## config.mk

```make
export PLATFORM = asap7
export DESIGN_NAME = theta_gen_flat
export DESIGN_NICKNAME = d
export VERILOG_FILES = /design/src/rtl/theta_gen_pkg.sv /design/src/rtl/theta_gen_if.sv /design/src/rtl/theta_gen_fx2float.sv /design/src/rtl/theta_gen.sv /design/src/flat_wrapper.sv
export SDC_FILE = /design/constraint.sdc
export NUM_CORES = 1
export LEC_CHECK = 0
export ABC_AREA = 1
export BUFFER_PORTS_ARGS = -buffer_cell BUFx2_ASAP7_75t_R
export CAP_MARGIN = 25
export CORE_MARGIN = 1
export CORE_UTILIZATION = 55
export CORNER = WC
export DETAILED_ROUTE_END_ITERATION = 10
export HOLD_SLACK_MARGIN = 8.0
export PLACE_DENSITY = 0.85
export SLEW_MARGIN = 25
export SYNTH_ARGS = -nofsm -noshare
export SYNTH_HDL_FRONTEND = slang
export SYNTH_SLANG_ARGS = --single-unit
```

## constraint.sdc

```tcl
# times in ps, capacitances in fF
create_clock -name clk -period 1290 [get_ports clk]
set_input_delay 258 -clock clk [delete_from_list [all_inputs] [get_ports clk]]
set_output_delay 258 -clock clk [all_outputs]
set_load 2 [all_outputs]
```

## src/rtl/theta_gen_pkg.sv

```systemverilog
// Shared constants for the phase-angle generator: Q4.28 phase format,
// wrap constants and IEEE-754 single-precision field layout.
package theta_gen_pkg;

    localparam int unsigned PHASE_W = 32;
    localparam int unsigned FRAC_W  = 28;

    localparam logic [PHASE_W-1:0] PI_FX     = 32'h3243F6A9;
    localparam logic [PHASE_W-1:0] TWO_PI_FX = 32'h6487ED52;

    localparam int unsigned EXP_BIAS   = 127;
    localparam int unsigned SGL_SIGN_W = 1;
    localparam int unsigned SGL_EXP_W  = 8;
    localparam int unsigned SGL_MANT_W = 23;
    localparam int unsigned SGL_W      = SGL_SIGN_W + SGL_EXP_W + SGL_MANT_W;

    // A wrapped phase is in [-pi, pi), so its magnitude always fits in 30 bits.
    localparam int unsigned MAG_W = 30;
    localparam int unsigned POS_W = 5;

    // Priority encoder: index of the most significant set bit (0 when mag is 0).
    function automatic logic [POS_W-1:0] lead_one(input logic [MAG_W-1:0] mag);
        logic [POS_W-1:0] pos;
        pos = '0;
        for (int i = 0; i < MAG_W; i++) begin
            if (mag[i]) pos = POS_W'(i);
        end
        return pos;
    endfunction

endpackage

```

## src/rtl/theta_gen_if.sv

```systemverilog
// Bundle of the step/load controls and angle outputs of theta_gen.
interface theta_gen_if;
    import theta_gen_pkg::*;

    logic               sta;
    logic               init;
    logic [PHASE_W-1:0] theta0;
    logic [PHASE_W-1:0] omega_dt;
    logic [PHASE_W-1:0] theta_fx;
    logic [SGL_W-1:0]   theta;
    logic               done_sig;
    logic               busy;

    modport master (
        output sta, init, theta0, omega_dt,
        input  theta_fx, theta, done_sig, busy
    );

    modport slave (
        input  sta, init, theta0, omega_dt,
        output theta_fx, theta, done_sig, busy
    );

endinterface

```

## src/rtl/theta_gen_fx2float.sv

```systemverilog
// Three-stage Q4.28 to IEEE-754 single converter (truncating), valid in/out.
module fx2float
    import theta_gen_pkg::*;
(
    input  logic               clk,
    input  logic               rst,
    input  logic               i_valid,
    input  logic [PHASE_W-1:0] i_phase,
    output logic               o_valid,
    output logic [SGL_W-1:0]   o_theta,
    output logic               o_busy
);

    logic [PHASE_W-1:0]    w_abs;
    logic [MAG_W-1:0]      w_norm;

    logic                  r_v2, r_sign2, r_zero2;
    logic [MAG_W-1:0]      r_mag2;
    logic [POS_W-1:0]      r_pos2;

    logic                  r_v3, r_sign3, r_zero3;
    logic [SGL_EXP_W-1:0]  r_exp3;
    logic [SGL_MANT_W-1:0] r_mant3;

    logic                  r_v4;
    logic [SGL_W-1:0]      r_theta4;

    assign w_abs = i_phase[PHASE_W-1] ? (~i_phase + 32'd1) : i_phase;

    // Leading one moved to the top bit; bits below it become the mantissa.
    assign w_norm = r_mag2 << (POS_W'(MAG_W - 1) - r_pos2);

    // Stage 2: sign, magnitude, leading-one position and zero flag.
    always_ff @(posedge clk or negedge rst) begin
        if (!rst) begin
            r_v2    <= 1'b0;
            r_sign2 <= 1'b0;
            r_zero2 <= 1'b0;
            r_mag2  <= '0;
            r_pos2  <= '0;
        end else begin
            r_v2 <= i_valid;
            if (i_valid) begin
                r_sign2 <= i_phase[PHASE_W-1];
                r_mag2  <= w_abs[MAG_W-1:0];
                r_pos2  <= lead_one(w_abs[MAG_W-1:0]);
                r_zero2 <= (w_abs[MAG_W-1:0] == '0);
            end
        end
    end

    // Stage 3: biased exponent and left-aligned, truncated mantissa.
    always_ff @(posedge clk or negedge rst) begin
        if (!rst) begin
            r_v3    <= 1'b0;
            r_sign3 <= 1'b0;
            r_zero3 <= 1'b0;
            r_exp3  <= '0;
            r_mant3 <= '0;
        end else begin
            r_v3 <= r_v2;
            if (r_v2) begin
                r_sign3 <= r_sign2;
                r_zero3 <= r_zero2;
                r_exp3  <= SGL_EXP_W'(EXP_BIAS - FRAC_W + 32'(r_pos2));
                r_mant3 <= w_norm[MAG_W-2 -: SGL_MANT_W];
            end
        end
    end

    // Stage 4: pack; zero is always +0. Output holds between valid samples.
    always_ff @(posedge clk or negedge rst) begin
        if (!rst) begin
            r_v4     <= 1'b0;
            r_theta4 <= '0;
        end else begin
            r_v4 <= r_v3;
            if (r_v3) begin
                r_theta4 <= r_zero3 ? '0 : {r_sign3, r_exp3, r_mant3};
            end
        end
    end

    assign o_valid = r_v4;
    assign o_theta = r_theta4;
    assign o_busy  = r_v2 | r_v3;

endmodule

```

## src/rtl/theta_gen.sv

```systemverilog
// Rotor phase accumulator with [-pi, pi) wrap, feeding a float converter.
module theta_gen
    import theta_gen_pkg::*;
(
    input  logic        clk,
    input  logic        rst,
    theta_gen_if.slave  bus
);

    localparam logic signed [PHASE_W+1:0] PI_EXT     = $signed({2'b00, PI_FX});
    localparam logic signed [PHASE_W+1:0] NEG_PI_EXT = -PI_EXT;

    logic                      r_v1;
    logic [PHASE_W-1:0]        r_phase;
    logic signed [PHASE_W+1:0] w_sum;
    logic [PHASE_W-1:0]        w_phase_nxt;
    logic                      w_v1_nxt;
    logic                      w_conv_busy;

    // Two guard bits so the sum cannot overflow before the wrap compare.
    assign w_sum = $signed({{2{r_phase[PHASE_W-1]}}, r_phase})
                 + $signed({{2{bus.omega_dt[PHASE_W-1]}}, bus.omega_dt});

    // Next phase: init load has priority over a step; wrap into [-pi, pi).
    always_comb begin
        w_phase_nxt = r_phase;
        w_v1_nxt    = 1'b0;
        if (bus.init) begin
            w_phase_nxt = bus.theta0;
            w_v1_nxt    = 1'b1;
        end else if (bus.sta) begin
            w_v1_nxt = 1'b1;
            if (w_sum >= PI_EXT) begin
                w_phase_nxt = w_sum[PHASE_W-1:0] - TWO_PI_FX;
            end else if (w_sum < NEG_PI_EXT) begin
                w_phase_nxt = w_sum[PHASE_W-1:0] + TWO_PI_FX;
            end else begin
                w_phase_nxt = w_sum[PHASE_W-1:0];
            end
        end
    end

    // Stage 1 phase register and sample-valid bit.
    always_ff @(posedge clk or negedge rst) begin
        if (!rst) begin
            r_phase <= '0;
            r_v1    <= 1'b0;
        end else begin
            r_phase <= w_phase_nxt;
            r_v1    <= w_v1_nxt;
        end
    end

    fx2float u_fx2float (
        .clk     (clk),
        .rst     (rst),
        .i_valid (r_v1),
        .i_phase (r_phase),
        .o_valid (bus.done_sig),
        .o_theta (bus.theta),
        .o_busy  (w_conv_busy)
    );

    assign bus.theta_fx = r_phase;
    assign bus.busy     = r_v1 | w_conv_busy;

endmodule
```

## src/flat_wrapper.sv

```systemverilog
// flat-port wrapper written by rule: the top's interface ports become plain ports
module theta_gen_flat import theta_gen_pkg::*;
  (clk, rst, bus_sta, bus_init, bus_theta0, bus_omega_dt, bus_theta_fx, bus_theta, bus_done_sig, bus_busy);
  theta_gen_if bus_i ();
  input  logic clk;
  input  logic rst;
  input wire logic [$bits(bus_i.sta)-1:0] bus_sta;
  input wire logic [$bits(bus_i.init)-1:0] bus_init;
  input wire logic [$bits(bus_i.theta0)-1:0] bus_theta0;
  input wire logic [$bits(bus_i.omega_dt)-1:0] bus_omega_dt;
  output wire logic [$bits(bus_i.theta_fx)-1:0] bus_theta_fx;
  output wire logic [$bits(bus_i.theta)-1:0] bus_theta;
  output wire logic [$bits(bus_i.done_sig)-1:0] bus_done_sig;
  output wire logic [$bits(bus_i.busy)-1:0] bus_busy;
  assign bus_i.sta = bus_sta;
  assign bus_i.init = bus_init;
  assign bus_i.theta0 = bus_theta0;
  assign bus_i.omega_dt = bus_omega_dt;
  assign bus_theta_fx = bus_i.theta_fx;
  assign bus_theta = bus_i.theta;
  assign bus_done_sig = bus_i.done_sig;
  assign bus_busy = bus_i.busy;
  theta_gen u_core (.clk(clk), .rst(rst), .bus(bus_i));
endmodule
```

### Word level (Yosys, flattened, before mapping)

Index checks and enable logic that the tools add are counted.

| word-level totals | value |
|---|---|
| register bits | 138 |
| latch bits | 0 |
| memory bits (writable) | 0 |
| memory bits (read-only) | 0 |
| bits of input ports | 68 |
| output and inout bits | 66 |
| memories kept | 0 |

| operators by class | value |
|---|---|
| $add $sub $neg | 6 |
| multipliers | 0 |
| divide/modulo/power cells | 0 |
| magnitude comparators | 2 |
| equal/unequal tests | 0 |
| shift-type cells | 1 |
| multiplexer cells | 37 |
| bitwise gates (word level) | 3 |
| reduce and logical (&&, ||, !) cells | 2 |

Operator list:

| cell | number |
|---|---|
| $mux W32 | 5 |
| $mux W5 | 28 |
| $ge A34 B31 Y1 const B | 1 |
| $lt A34 B31 Y1 const B | 1 |
| $add A32 B32 Y33 | 1 |
| $add A32 B31 Y32 const B | 1 |
| $sub A32 B31 Y32 const B | 1 |
| $add A30 B1 Y30 const B | 1 |
| $logic_not A30 Y1 | 1 |
| $mux W30 | 1 |
| $not A30 Y30 | 1 |
| $shl A30 B5 Y29 | 1 |
| $add A7 B5 Y8 const A | 1 |
| $sub A5 B5 Y5 const A | 1 |
| $mux W1 | 3 |
| $or A1 B1 Y1 | 2 |
| $reduce_bool A2 Y1 | 1 |

### Longest topological paths before layout

Gate-level depths: netlist of run 1.

| depth | value |
|---|---|
| depth in word-level cells | 32 |
| mapped depth | 26 |

### By module

From an unflattened synthesis of run 1, not the netlist that was laid out.

| second synthesis, totals | value |
|---|---|
| cell total of the unflattened synthesis | 1906 |
| area, all modules | 227.375 µm² |

By module, submodules not included:

| module | times used | cells an instance | area an instance (µm²) | seq. area each (µm²) |
|---|---|---|---|---|
| theta_gen | 1 | 1100 | 123.726 | 12.510 |
| fx2float | 1 | 806 | 103.649 | 38.666 |

### Worst setup path after synthesis of run 1

No wires, ideal clock.

| path | value |
|---|---|
| path type | input -> register |
| from | input port bus_omega_dt[3] |
| to | register u_core.r_phase[24], in the netlist u_core.bus.theta_fx[24] |
| arrival | 999.0 ps |
| data required time | 1250.8 ps |
| path slack | 251.8 ps |
| cell stages on the path | 24 |
| buffers on the path | 1 |
| cells stage by stage | INVx1 > NAND2x1 > AND2x4 > NAND2x1 > AOI21x1 > OAI21x1 > INVx1 > OAI21x1 > OAI21x1 > AO21x1 > AOI21x1 > INVx1 > AOI21x1 > FAx1 > OAI21x1 > NOR2x1 > NAND2x1 > NOR2x1 > AOI21x1 > BUFx3 > NAND2x1 > OA21x2 > XNOR2x2 > OAI21x1 |

| on the way | value |
|---|---|
| word-level cells in the longest chain between the ends | 6 |
| elaborated cells on any way between the ends | 9 |
| classes of those cells | 3 x add/sub; 2 x order compare; 4 x mux |

Ends and longest elaborated chain:

| what | RTL line | text |
|---|---|---|
| from (decl) | flat_wrapper.sv:10 | `input wire logic [$bits(bus_i.omega_dt)-1:0] bus_omega_dt;` |
| $add A32 B32 Y33 (*) | theta_gen.sv:22 | `+ $signed({{2{bus.omega_dt[PHASE_W-1]}}, bus.omega_dt});` |
| $add A32 B31 Y32 or $lt A34 B31 Y1 (tied branches) | theta_gen.sv:36, theta_gen.sv:35 |  |
| $mux W32 | theta_gen.sv:35 | `end else if (w_sum < NEG_PI_EXT) begin` |
| $mux W32 (*) | theta_gen.sv:33 | `if (w_sum >= PI_EXT) begin` |
| $mux W32 (*) | theta_gen.sv:31 | `end else if (bus.sta) begin` |
| $mux W32 (*) | theta_gen.sv:28 | `if (bus.init) begin` |
| to (signal assigned) | theta_gen.sv:49 | `r_phase <= w_phase_nxt;` |
| to (decl) | theta_gen.sv:14 | `logic [PHASE_W-1:0] r_phase;` |

Mark *: on every way between the ends. The rest lies on a longest branch, timed or not. The select of a mux whose other input is x is not followed.
A chain may end at the register's enable or synchronous reset.

### Final worst setup path of run 1

| path | value |
|---|---|
| from | input port bus_omega_dt[2] |
| to | register u_core.r_phase[17], in the netlist u_core.bus.theta_fx[17] |

Same word-level chain as after synthesis.

==> results of run 1 <==
-- final cells by class --
| cell class | count | area share [%] |
|---|---|---|
| inverter | 214 | 4.744 |
| clock inverter | 11 | 0.5200 |
| sequential | 135 | 25.00 |
| tap | 134 | 1.909 |
| multi-input combinational | 1108 | 57.33 |
| tie | 135 | 2.885 |
| clock buffer | 21 | 2.030 |
| timing repair buffer | 154 | 5.578 |
-- routing by layer --
metal	GRT usage [%]	up-vias	routed length, µm	share of wire, %
M1	-	5330	-	-
M2	23.64	7304	1210	33
M3	24.62	739	1960	53
M4	2.115	106	397	11
M5	2.436	0	102	2.8
M6	0	0	0	0
M7	0	-	0	0
-- worst min path at each step --
stage / start / to / slack, ps
global route: u_core.u_fx2float.o_theta[12]$_DFFE_PN0P_ / u_core.u_fx2float.o_theta[12]$_DFFE_PN0P_ / 85
detailed placement: u_core.u_fx2float.o_theta[12]$_DFFE_PN0P_ / u_core.u_fx2float.o_theta[12]$_DFFE_PN0P_ / 83
CTS: u_core.u_fx2float.o_theta[12]$_DFFE_PN0P_ / u_core.u_fx2float.o_theta[12]$_DFFE_PN0P_ / 82
floorplan: u_core.u_fx2float.r_exp3[4]$_DFFE_PN0P_ / u_core.u_fx2float.r_exp3[4]$_DFFE_PN0P_ / 79
global placement: u_core.u_fx2float.o_theta[16]$_DFFE_PN0P_ / u_core.u_fx2float.o_theta[16]$_DFFE_PN0P_ / 82
finish: u_core.u_fx2float.o_theta[21]$_DFFE_PN0P_ / u_core.u_fx2float.o_theta[21]$_DFFE_PN0P_ / 82
-- cell usage in the layout (no fill, tap or decap), types with 43 or more instances in the layout --
cell type / n
XOR2x2: 59
AOI21x1: 87
BUFx2: 149
AO21x1: 185
INVx1: 200
NOR2x1: 138
OAI21x1: 113
NAND2x1: 97
AOI22x1: 43
DFFASRHQNx1: 135
AND2x2: 181
TIEHIx1: 135
-- flip-flops by register name, summed over array words and instances (netlist names), 5 cells and up --
name                       cells
u_core.bus.theta_fx           32
u_core.u_fx2float.o_theta     31
u_core.u_fx2float.r_mag2      29
u_core.u_fx2float.r_mant3     23
u_core.u_fx2float.r_exp3       7
u_core.u_fx2float.r_pos2       5
-- logic make-up after synthesis --
kind of cell,Yosys count,synth area share (%)
xor+xnor,101,8.883
flops,135,27.91
fa+ha+maj,4,0.3658
buf+inv,280,8.056
simple gates,507,25.04
compound gates,496,29.72
other cells,1,0.02386
-- worst register-to-register path: stages, from the launching register on --
cell,delay (ps)
DFFASRHQNx1,135
INVx5,35
NAND2x2,29
OAI21x1,24
NAND2x1,33
AOI21x1,26
OAI21x1,38
INVx1,24
OAI21x1,29
OAI21x1,30
AO21x1,50
AOI21x1,28
INVx1,20
AOI21x1,24
FAx1,129
OAI21x1,42
NOR2x1,25
NAND2x1,25
NOR2x1,21
AOI21x1,19
BUFx3,71
INVx1,90
OA22x2,66
AND2x2,33
OAI21x1,18
-- stage by stage --
step                      utilization (%)  worst slack, ps  instance area [µm²]  hold WS, ps  instances
after floorplan                         -            251.8                189.2        78.85       1658
after global placement              60.52            85.71                199.2        82.04       1878
after detailed placement            60.52            60.20                199.2        82.54       1878
after CTS                           62.10            183.8                204.4        82.35       1910
after global routing                62.17            138.5                204.7        84.92       1912
final                               62.17            181.9                204.7        81.71       1912
==> metrics.yaml, run 1 <==
run_status:
  status: "complete, no violations"
critical_path:
  timing.rr.end: "u_core.bus.theta_fx[17]$_DFFE_PN0P_"
  path_delay_family: "compound AO/OA/AOI/OAI gates"
  path_depth: 25
  path_class: "input port to register"
  startpoint_type: "input port"
  r2r_start: "u_core.bus.theta_fx[0]$_DFFE_PN0P_"
  r2r_cells: 24
  reg2reg_slack_ps: 189
  end_kind: "register"
  cpMostUsedCell: "OAI21x1"
  crit_path_end: "u_core.bus.theta_fx[17]$_DFFE_PN0P_"
  path_max_fanout: 21
  cp-startpoint: "bus_omega_dt[2]"
  critPathSlowestCell: "FAx1"
  cp.arrival_ps: 1190
  cp_num_buf_inv: 6
  required_ps: 1372
  max_stage_delay_ps: 129
clock_network:
  insertion_delay_ps: 126
  post-cts-setup-buffers: 0
  cts.sinks: 135
  cts-buffers-inserted: 17
  post_cts_resized: 0
  cts_tree: "done"
  path_clk_slew_ps: 23
  cts_htree_levels: 4
  clock_path_buffers: 2
  cts_root_buf: "BUFx4"
  hold_buffers: 0
synthesis:
  ys_seq_area_share_pct: 27.91
  ys_ff_latch: 135
  syn_area_um2: 183.3
  ys.warnings.count: 1
  synth_top_area_share_pct: 27.91
  syn_avg_cell_area_um2: 0.1203
  yosys-top-cells-area: "DFFASRHQNx1, AO21x1, AND2x2"
  synth_common_cells: "INVx1, AO21x1, AND2x2"
  synthCells: 1524
  yosysMostFrequentCell: "INVx1"
  ys.flop_type: "DFFASRHQNx1"
  synthDistinctLibCells: 40
  async_flop_share_pct: 100.0
  yosys.area.top_type: "DFFASRHQNx1"
detailed_routing:
  viasPerCell: 7.050
  drt-pass1-iter-count: 5
  wl_mm: 3.671
  ant_nets: 0
  wl_per_cell_um: 1.920
  drc: 0
  via_count: 13479
  drtIter0Drc: 193
global_route:
  grt.overflow.total: 0
  grt_pass1_vias: 12769
  track_usage_pct: 10.96
  grt_pass1_wl_mm: 5.942
  grt_max_degree: 70
sta:
  finalMaxSlewViolations: 0
  fin_skew_ps: 9.312
  max_freq_mhz: 902.5
  setup_tns_ps: 0
  layout_min_cycle_time_ps: 1108
  timing.final.crit_share_pct: 85.90
  rsz0062_at_grt: "no"
  hold_viol: 0
  setup_viol: 0
  slew_headroom_pct: 30.71
  tightestPinTransition_ps: 221.7
cells_and_area:
  nFillCells: 1666
  syn_to_final_growth_pct: 11.64
  drive_gt1_share_pct: 28.91
  diodes: 0
  num-nets-final: 1835
  final-seq-area_um2: 51.18
  multi_input_comb_area_um2: 117.3
die:
  floorplan.initialDensity_pct: 55.69
  row_count: 67
  die_w_um: 20.26
  ios: 134
  dieHeight_um: 20.26
  coreArea_um2: 329.2
  dieArea_um2: 410.3
hold_path:
  holdPathStages: 1
  hold_class: "register to register"
place:
  dp_hpwl_mm: 3.082
  gp_congestion: 0.5814
  numPortBuffers: 133
run:
  drv_cap: 0
Power of run 1 is left out: the tool's default activity adds up to more than one toggle a clock period on the data nets, which glitch-free logic cannot reach.
==> run 2: changes to the inputs <==
- CAP_MARGIN: 25 -> default
- CORE_UTILIZATION: 55 -> 35
- PLACE_DENSITY: 0.85 -> 0.62
==> metrics.yaml, run 2 (synthesis gave the netlist of run 1 again) <==
run_status:
  status: "complete, no violations"  # unchanged
critical_path:
  critPathSlowestCell: "FAx1"  # unchanged
  reg2reg_slack_ps: 216  # was 189 ps
  r2r_start: "u_core.bus.theta_fx[0]$_DFFE_PN0P_"  # unchanged
  path_class: "input port to register"  # unchanged
  max_stage_delay_ps: 139  # was 129 ps
  r2r_cells: 24  # unchanged
  path_max_fanout: 20  # was 21
  timing.rr.end: "u_core.bus.theta_fx[15]$_DFFE_PN0P_"  # was u_core.bus.theta_fx[17]$_DFFE_PN0P_
  end_kind: "register"  # unchanged
  cp-startpoint: "bus_omega_dt[3]"  # was bus_omega_dt[2]
  cp.arrival_ps: 1159  # was 1190 ps
  path_delay_family: "compound AO/OA/AOI/OAI gates"  # unchanged
  crit_path_end: "u_core.bus.theta_fx[15]$_DFFE_PN0P_"  # was u_core.bus.theta_fx[17]$_DFFE_PN0P_
  cp_num_buf_inv: 5  # was 6
  path_depth: 25  # unchanged
  required_ps: 1356  # was 1372 ps
  startpoint_type: "input port"  # unchanged
  cpMostUsedCell: "OAI21x1"  # unchanged
global_route:
  grt_max_degree: 72  # was 70
  grt.overflow.total: 0  # unchanged
  grt_pass1_vias: 12476  # was 12769
  track_usage_pct: 7.950  # was 10.96%
  grt_pass1_wl_mm: 6.291  # was 5.942 mm
cells_and_area:
  layout_commonest_cell: "INVx1"  # unchanged
  largest_reg_flops: 32  # unchanged
  syn_to_final_growth_pct: 13.31  # was 11.64%
  layout_common_cells: "INVx1, AO21x1, AND2x2"  # unchanged
  num-nets-final: 1835  # unchanged
  stdcell_count: 1946  # was 1912
  diodes: 0  # unchanged
  drive_gt1_share_pct: 28.97  # was 28.91%
die:
  ios: 134  # unchanged
  row_count: 84  # was 67
  dieHeight_um: 24.89  # was 20.26 µm
  dieArea_um2: 619.3  # was 410.3 µm²
  floorplan.initialDensity_pct: 35.39  # was 55.69%
  coreArea_um2: 518.1  # was 329.2 µm²
  die_w_um: 24.89  # was 20.26 µm
sta:
  rsz0062_at_grt: "no"  # unchanged
  slew_headroom_pct: 33.09  # was 30.71%
  tightestPinTransition_ps: 214.1  # was 221.7 ps
  hold_viol: 0  # unchanged
  layout_min_cycle_time_ps: 1093  # was 1108 ps
  fin_skew_ps: 8.401  # was 9.312 ps
  setup_viol: 0  # unchanged
  timing.final.crit_share_pct: 84.72  # was 85.90%
  postLayoutSetupSlackWorst_ps: 197.1  # was 181.9 ps
  finalMaxSlewViolations: 0  # unchanged
  timing.hold.ws_ps: 81.34  # was 81.71 ps
  setup_tns_ps: 0  # unchanged
  max_freq_mhz: 915.0  # was 902.5 MHz
detailed_routing:
  viasPerCell: 6.854  # was 7.050
  drtIter0Drc: 240  # was 193
  drt-pass1-iter-count: 4  # was 5
  wl_per_cell_um: 2.055  # was 1.920 µm
  via_count: 13338  # was 13479
  wl_mm: 4.000  # was 3.671 mm
  ant_nets: 0  # unchanged
  drc: 0  # unchanged
place:
  numPortBuffers: 133  # unchanged
  place_ws_ps: 96.06  # was 60.20 ps
  dp_hpwl_mm: 3.373  # was 3.082 mm
  gp_congestion: 0.5809  # was 0.5814
  dp.cells: 1912  # was 1878
clock_network:
  post_cts_resized: 0  # unchanged
  cts_root_buf: "BUFx8"  # was BUFx4
  insertion_delay_ps: 114  # was 126 ps
  cts.sinks: 135  # unchanged
  cts_tree: "done"  # unchanged
  cts-buffers-inserted: 17  # unchanged
  path_clk_slew_ps: 17  # was 23 ps
  post-cts-setup-buffers: 0  # unchanged
  cts_htree_levels: 4  # unchanged
  clock_path_buffers: 2  # unchanged
  hold_buffers: 0  # unchanged
run:
  drv_cap: 0  # unchanged
hold_path:
  hold_class: "register to register"  # unchanged
## run 2: cell types whose count changed in the layout (fill, tap and decap cells not counted), sizes merged
cell  previous run  this run
BUF            175       181
INV            225       219
## run 2: worst min-delay path by stage
stage / slack [ps] / start / to / cells past startpoint
after floorplan: 79 / u_core.u_fx2float.r_exp3[4]$_DFFE_PN0P_ / u_core.u_fx2float.r_exp3[4]$_DFFE_PN0P_ / 1
after global placement: 82 / u_core.u_fx2float.o_theta[29]$_DFFE_PN0P_ / u_core.u_fx2float.o_theta[29]$_DFFE_PN0P_ / 1
after CTS: 83 / u_core.u_fx2float.o_theta[20]$_DFFE_PN0P_ / u_core.u_fx2float.o_theta[20]$_DFFE_PN0P_ / 1
final: 81 / u_core.u_fx2float.o_theta[11]$_DFFE_PN0P_ / u_core.u_fx2float.o_theta[11]$_DFFE_PN0P_ / 1
after detailed placement: 83 / u_core.u_fx2float.o_theta[26]$_DFFE_PN0P_ / u_core.u_fx2float.o_theta[26]$_DFFE_PN0P_ / 1
after global routing: 85 / u_core.u_fx2float.o_theta[10]$_DFFE_PN0P_ / u_core.u_fx2float.o_theta[10]$_DFFE_PN0P_ / 1
## run 2: area by class of cell
type	instances	area [µm²]
clock buffer	27	6.867
tap	168	4.899
inverter	214	9.725
tie	135	5.905
multi-input combinational	1108	117.3
clock inverter	5	0.3645
fill	2621	310.3
timing repair buffer	154	11.46
sequential	135	51.18
## run 2: worst reg2reg max path: stages (launching register included)
cell	delay, ps
DFFASRHQNx1	134
INVx5	35
NAND2x2	31
OAI21x1	24
NAND2x1	32
AOI21x1	25
OAI21x1	38
INVx1	24
OAI21x1	28
OAI21x1	30
AO21x1	51
AOI21x1	28
INVx1	19
AOI21x1	23
FAx1	139
OAI21x1	45
NOR2x1	27
NAND2x1	27
NOR2x1	22
AOI21x1	23
BUFx3	70
NAND2x1	61
OAI22x1	30
XOR2x2	49
OAI21x1	18
## run 2: through the flow
stage,utilization (%),cell area (µm²)
after floorplan,-,189.2
after global placement,38.66,200.3
after detailed placement,38.66,200.3
after CTS,40.05,207.5
after global routing,40.10,207.7
final,40.10,207.7
## run 2: routing by layer
metal	global-route usage (%)	wire length, µm
M2	18.30	1580
M3	16.67	2035
M4	1.688	286
M5	1.878	98
M6	0	0
M7	0	0
Power of run 2 is left out for the same reason.
==> run 3: changes to the inputs <==
- clock period: 1290 -> 1140 ps (I/O delays scaled with it)
==> metrics.yaml, run 3 (synthesis gave the netlist of run 1 again) <==
die:
  die_w_um: 24.89  # unchanged
  dieHeight_um: 24.89  # unchanged
  floorplan.initialDensity_pct: 35.39  # unchanged
  coreArea_um2: 518.1  # unchanged
  row_count: 84  # unchanged
  ios: 134  # unchanged
  dieArea_um2: 619.3  # unchanged
cells_and_area:
  stdcell_count: 1947  # was 1946
  final-seq-area_um2: 51.18  # unchanged
  diodes: 0  # unchanged
  layout_commonest_cell: "INVx1"  # unchanged
  layout_common_cells: "INVx1, AO21x1, AND2x2"  # unchanged
  largest_reg_flops: 32  # unchanged
  multi_input_comb_area_um2: 117.3  # unchanged
  drive_gt1_share_pct: 29.01  # was 28.97%
  final_util_pct: 40.23  # was 40.10%
  syn_to_final_growth_pct: 13.67  # was 13.31%
  nFillCells: 2646  # was 2621
  num-nets-final: 1836  # was 1835
place:
  numPortBuffers: 133  # unchanged
  gp_congestion: 0.5753  # was 0.5809
  dp_hpwl_mm: 3.388  # was 3.373 mm
  dp.cells: 1912  # unchanged
global_route:
  grt_pass1_wl_mm: 6.438  # was 6.291 mm
  track_usage_pct: 8.097  # was 7.950%
  grt_pass1_vias: 12750  # was 12476
  grt.overflow.total: 0  # unchanged
  grt_max_degree: 71  # was 72
sta:
  finalMaxSlewViolations: 0  # unchanged
  max_freq_mhz: 946.4
  setup_tns_ps: 0  # unchanged
  timing.hold.ws_ps: 82.26  # was 81.34 ps
  setup_viol: 0  # unchanged
  fin_skew_ps: 10.19  # was 8.401 ps
  tightestPinTransition_ps: 226.1  # was 214.1 ps
  rsz0062_at_grt: "no"  # unchanged
  layout_min_cycle_time_ps: 1057
  slew_headroom_pct: 29.33  # was 33.09%
  timing.final.crit_share_pct: 92.68
  hold_viol: 0  # unchanged
clock_network:
  clock_path_buffers: 2  # unchanged
  cts-buffers-inserted: 17  # unchanged
  insertion_delay_ps: 116  # was 114 ps
  cts.sinks: 135  # unchanged
  post_cts_resized: 0  # unchanged
  cts_root_buf: "BUFx8"  # unchanged
  cts_htree_levels: 4  # unchanged
  path_clk_slew_ps: 18  # was 17 ps
  post-cts-setup-buffers: 0  # unchanged
  hold_buffers: 0  # unchanged
  cts_tree: "done"  # unchanged
detailed_routing:
  m3_length_mm: 2.039  # was 2.035 mm
  highest_layer: "M5"  # unchanged
  viasPerCell: 6.920  # was 6.854
  via_count: 13474  # was 13338
  drtIter0Drc: 211  # was 240
  wl_m4_um: 287  # was 286 µm
  wl_mm: 4.063  # was 4.000 mm
  drt-pass1-iter-count: 4  # unchanged
  drc: 0  # unchanged
  wl_per_cell_um: 2.087  # was 2.055 µm
  drt-m2-wl_mm: 1.626  # was 1.580 mm
  ant_nets: 0  # unchanged
critical_path:
  timing.rr.end: "u_core.bus.theta_fx[15]$_DFFE_PN0P_"  # unchanged
  max_stage_delay_ps: 137  # was 139 ps
  cp.arrival_ps: 1131  # was 1159 ps
  cp_num_buf_inv: 4  # was 5
  required_ps: 1214  # was 1356 ps
  cp-startpoint: "u_core.bus.theta_fx[0]$_DFFE_PN0P_"  # was bus_omega_dt[3]
  path_depth: 24  # was 25
  crit_path_end: "u_core.bus.theta_fx[15]$_DFFE_PN0P_"  # unchanged
  path_class: "register to register"  # was input port to register
  path_max_fanout: 20  # unchanged
  startpoint_type: "register"  # was input port
  r2r_start: "u_core.bus.theta_fx[0]$_DFFE_PN0P_"  # unchanged
  path_delay_family: "compound AO/OA/AOI/OAI gates"  # unchanged
  reg2reg_slack_ps: 83  # was 216 ps
  end_kind: "register"  # unchanged
  critPathSlowestCell: "FAx1"  # unchanged
  r2r_cells: 24  # unchanged
  crit_chain: "INVx5 -> NAND2x2 -> OAI21x1 -> NAND2x1 -> AOI21x1 -> OAI21x1 -> INVx1 -> OAI21x1 -> OAI21x1 -> AO21x1 -> AOI21x1 -> INVx1 -> AOI21x1 -> FAx1 -> OAI21x1 -> NOR2x1 -> NAND2x1 -> NOR2x1 -> AOI21x1 -> BUFx5 -> NAND2x1 -> OAI22x1 -> XOR2x2 -> OAI21x1"
  cpMostUsedCell: "OAI21x1"  # unchanged
run:
  drv_cap: 0  # unchanged
run_status:
  status: "complete, no violations"  # unchanged
hold_path:
  hold_class: "register to register"  # unchanged
## run 3: stage by stage
stage / setup slack (ps) / instance area, µm²
floorplan: 131.8 / 189.2
global placement: 21.53 / 200.3
detailed placement: -4.721 / 200.3
CTS: 82.87 / 207.8
global route: 39.26 / 208.4
finish: 83.41 / 208.4
## run 3: layout make-up
| class | instances | share of cell area, % |
|---|---|---|
| clock buffer | 28 | 3.463 |
| tap | 168 | 2.351 |
| sequential | 135 | 24.56 |
| inverter | 214 | 4.667 |
| multi-input combinational | 1108 | 56.31 |
| timing repair buffer | 155 | 5.674 |
| clock inverter | 4 | 0.1469 |
| tie | 135 | 2.834 |
## run 3: worst min path at each step
stage                                              start                                         to  slack (ps)  cells after the start
2_1_floorplan    u_core.u_fx2float.r_exp3[4]$_DFFE_PN0P_    u_core.u_fx2float.r_exp3[4]$_DFFE_PN0P_          79                      1
3_3_place_gp   u_core.u_fx2float.o_theta[29]$_DFFE_PN0P_  u_core.u_fx2float.o_theta[29]$_DFFE_PN0P_          82                      1
3_5_place_dp   u_core.u_fx2float.o_theta[29]$_DFFE_PN0P_  u_core.u_fx2float.o_theta[29]$_DFFE_PN0P_          83                      1
4_1_cts        u_core.u_fx2float.o_theta[29]$_DFFE_PN0P_  u_core.u_fx2float.o_theta[29]$_DFFE_PN0P_          83                      1
5_1_grt        u_core.u_fx2float.o_theta[27]$_DFFE_PN0P_  u_core.u_fx2float.o_theta[27]$_DFFE_PN0P_          84                      1
6_report       u_core.u_fx2float.o_theta[12]$_DFFE_PN0P_  u_core.u_fx2float.o_theta[12]$_DFFE_PN0P_          82                      1
## run 3: worst reg2reg max path, delay by kind of cell, from the launching register on
family / cells / stage delay (ps)
adders and majority gates: 1 / 137
AOI/OAI and AO/OA: 12 / 366
and+or+nand+nor: 6 / 187
buffers and inverters: 4 / 139
xor gates and xnor gates: 1 / 50
DFF: 1 / 135
## run 3: per-layer routing
metal | vias to the layer above | GRT usage, %
M1 | 5333 | -
M7 | - | 0
M3 | 555 | 16.76
M5 | 0 | 2.035
M4 | 90 | 1.782
M6 | 0 | 0
M2 | 7496 | 18.73
Power of run 3 is left out for the same reason.
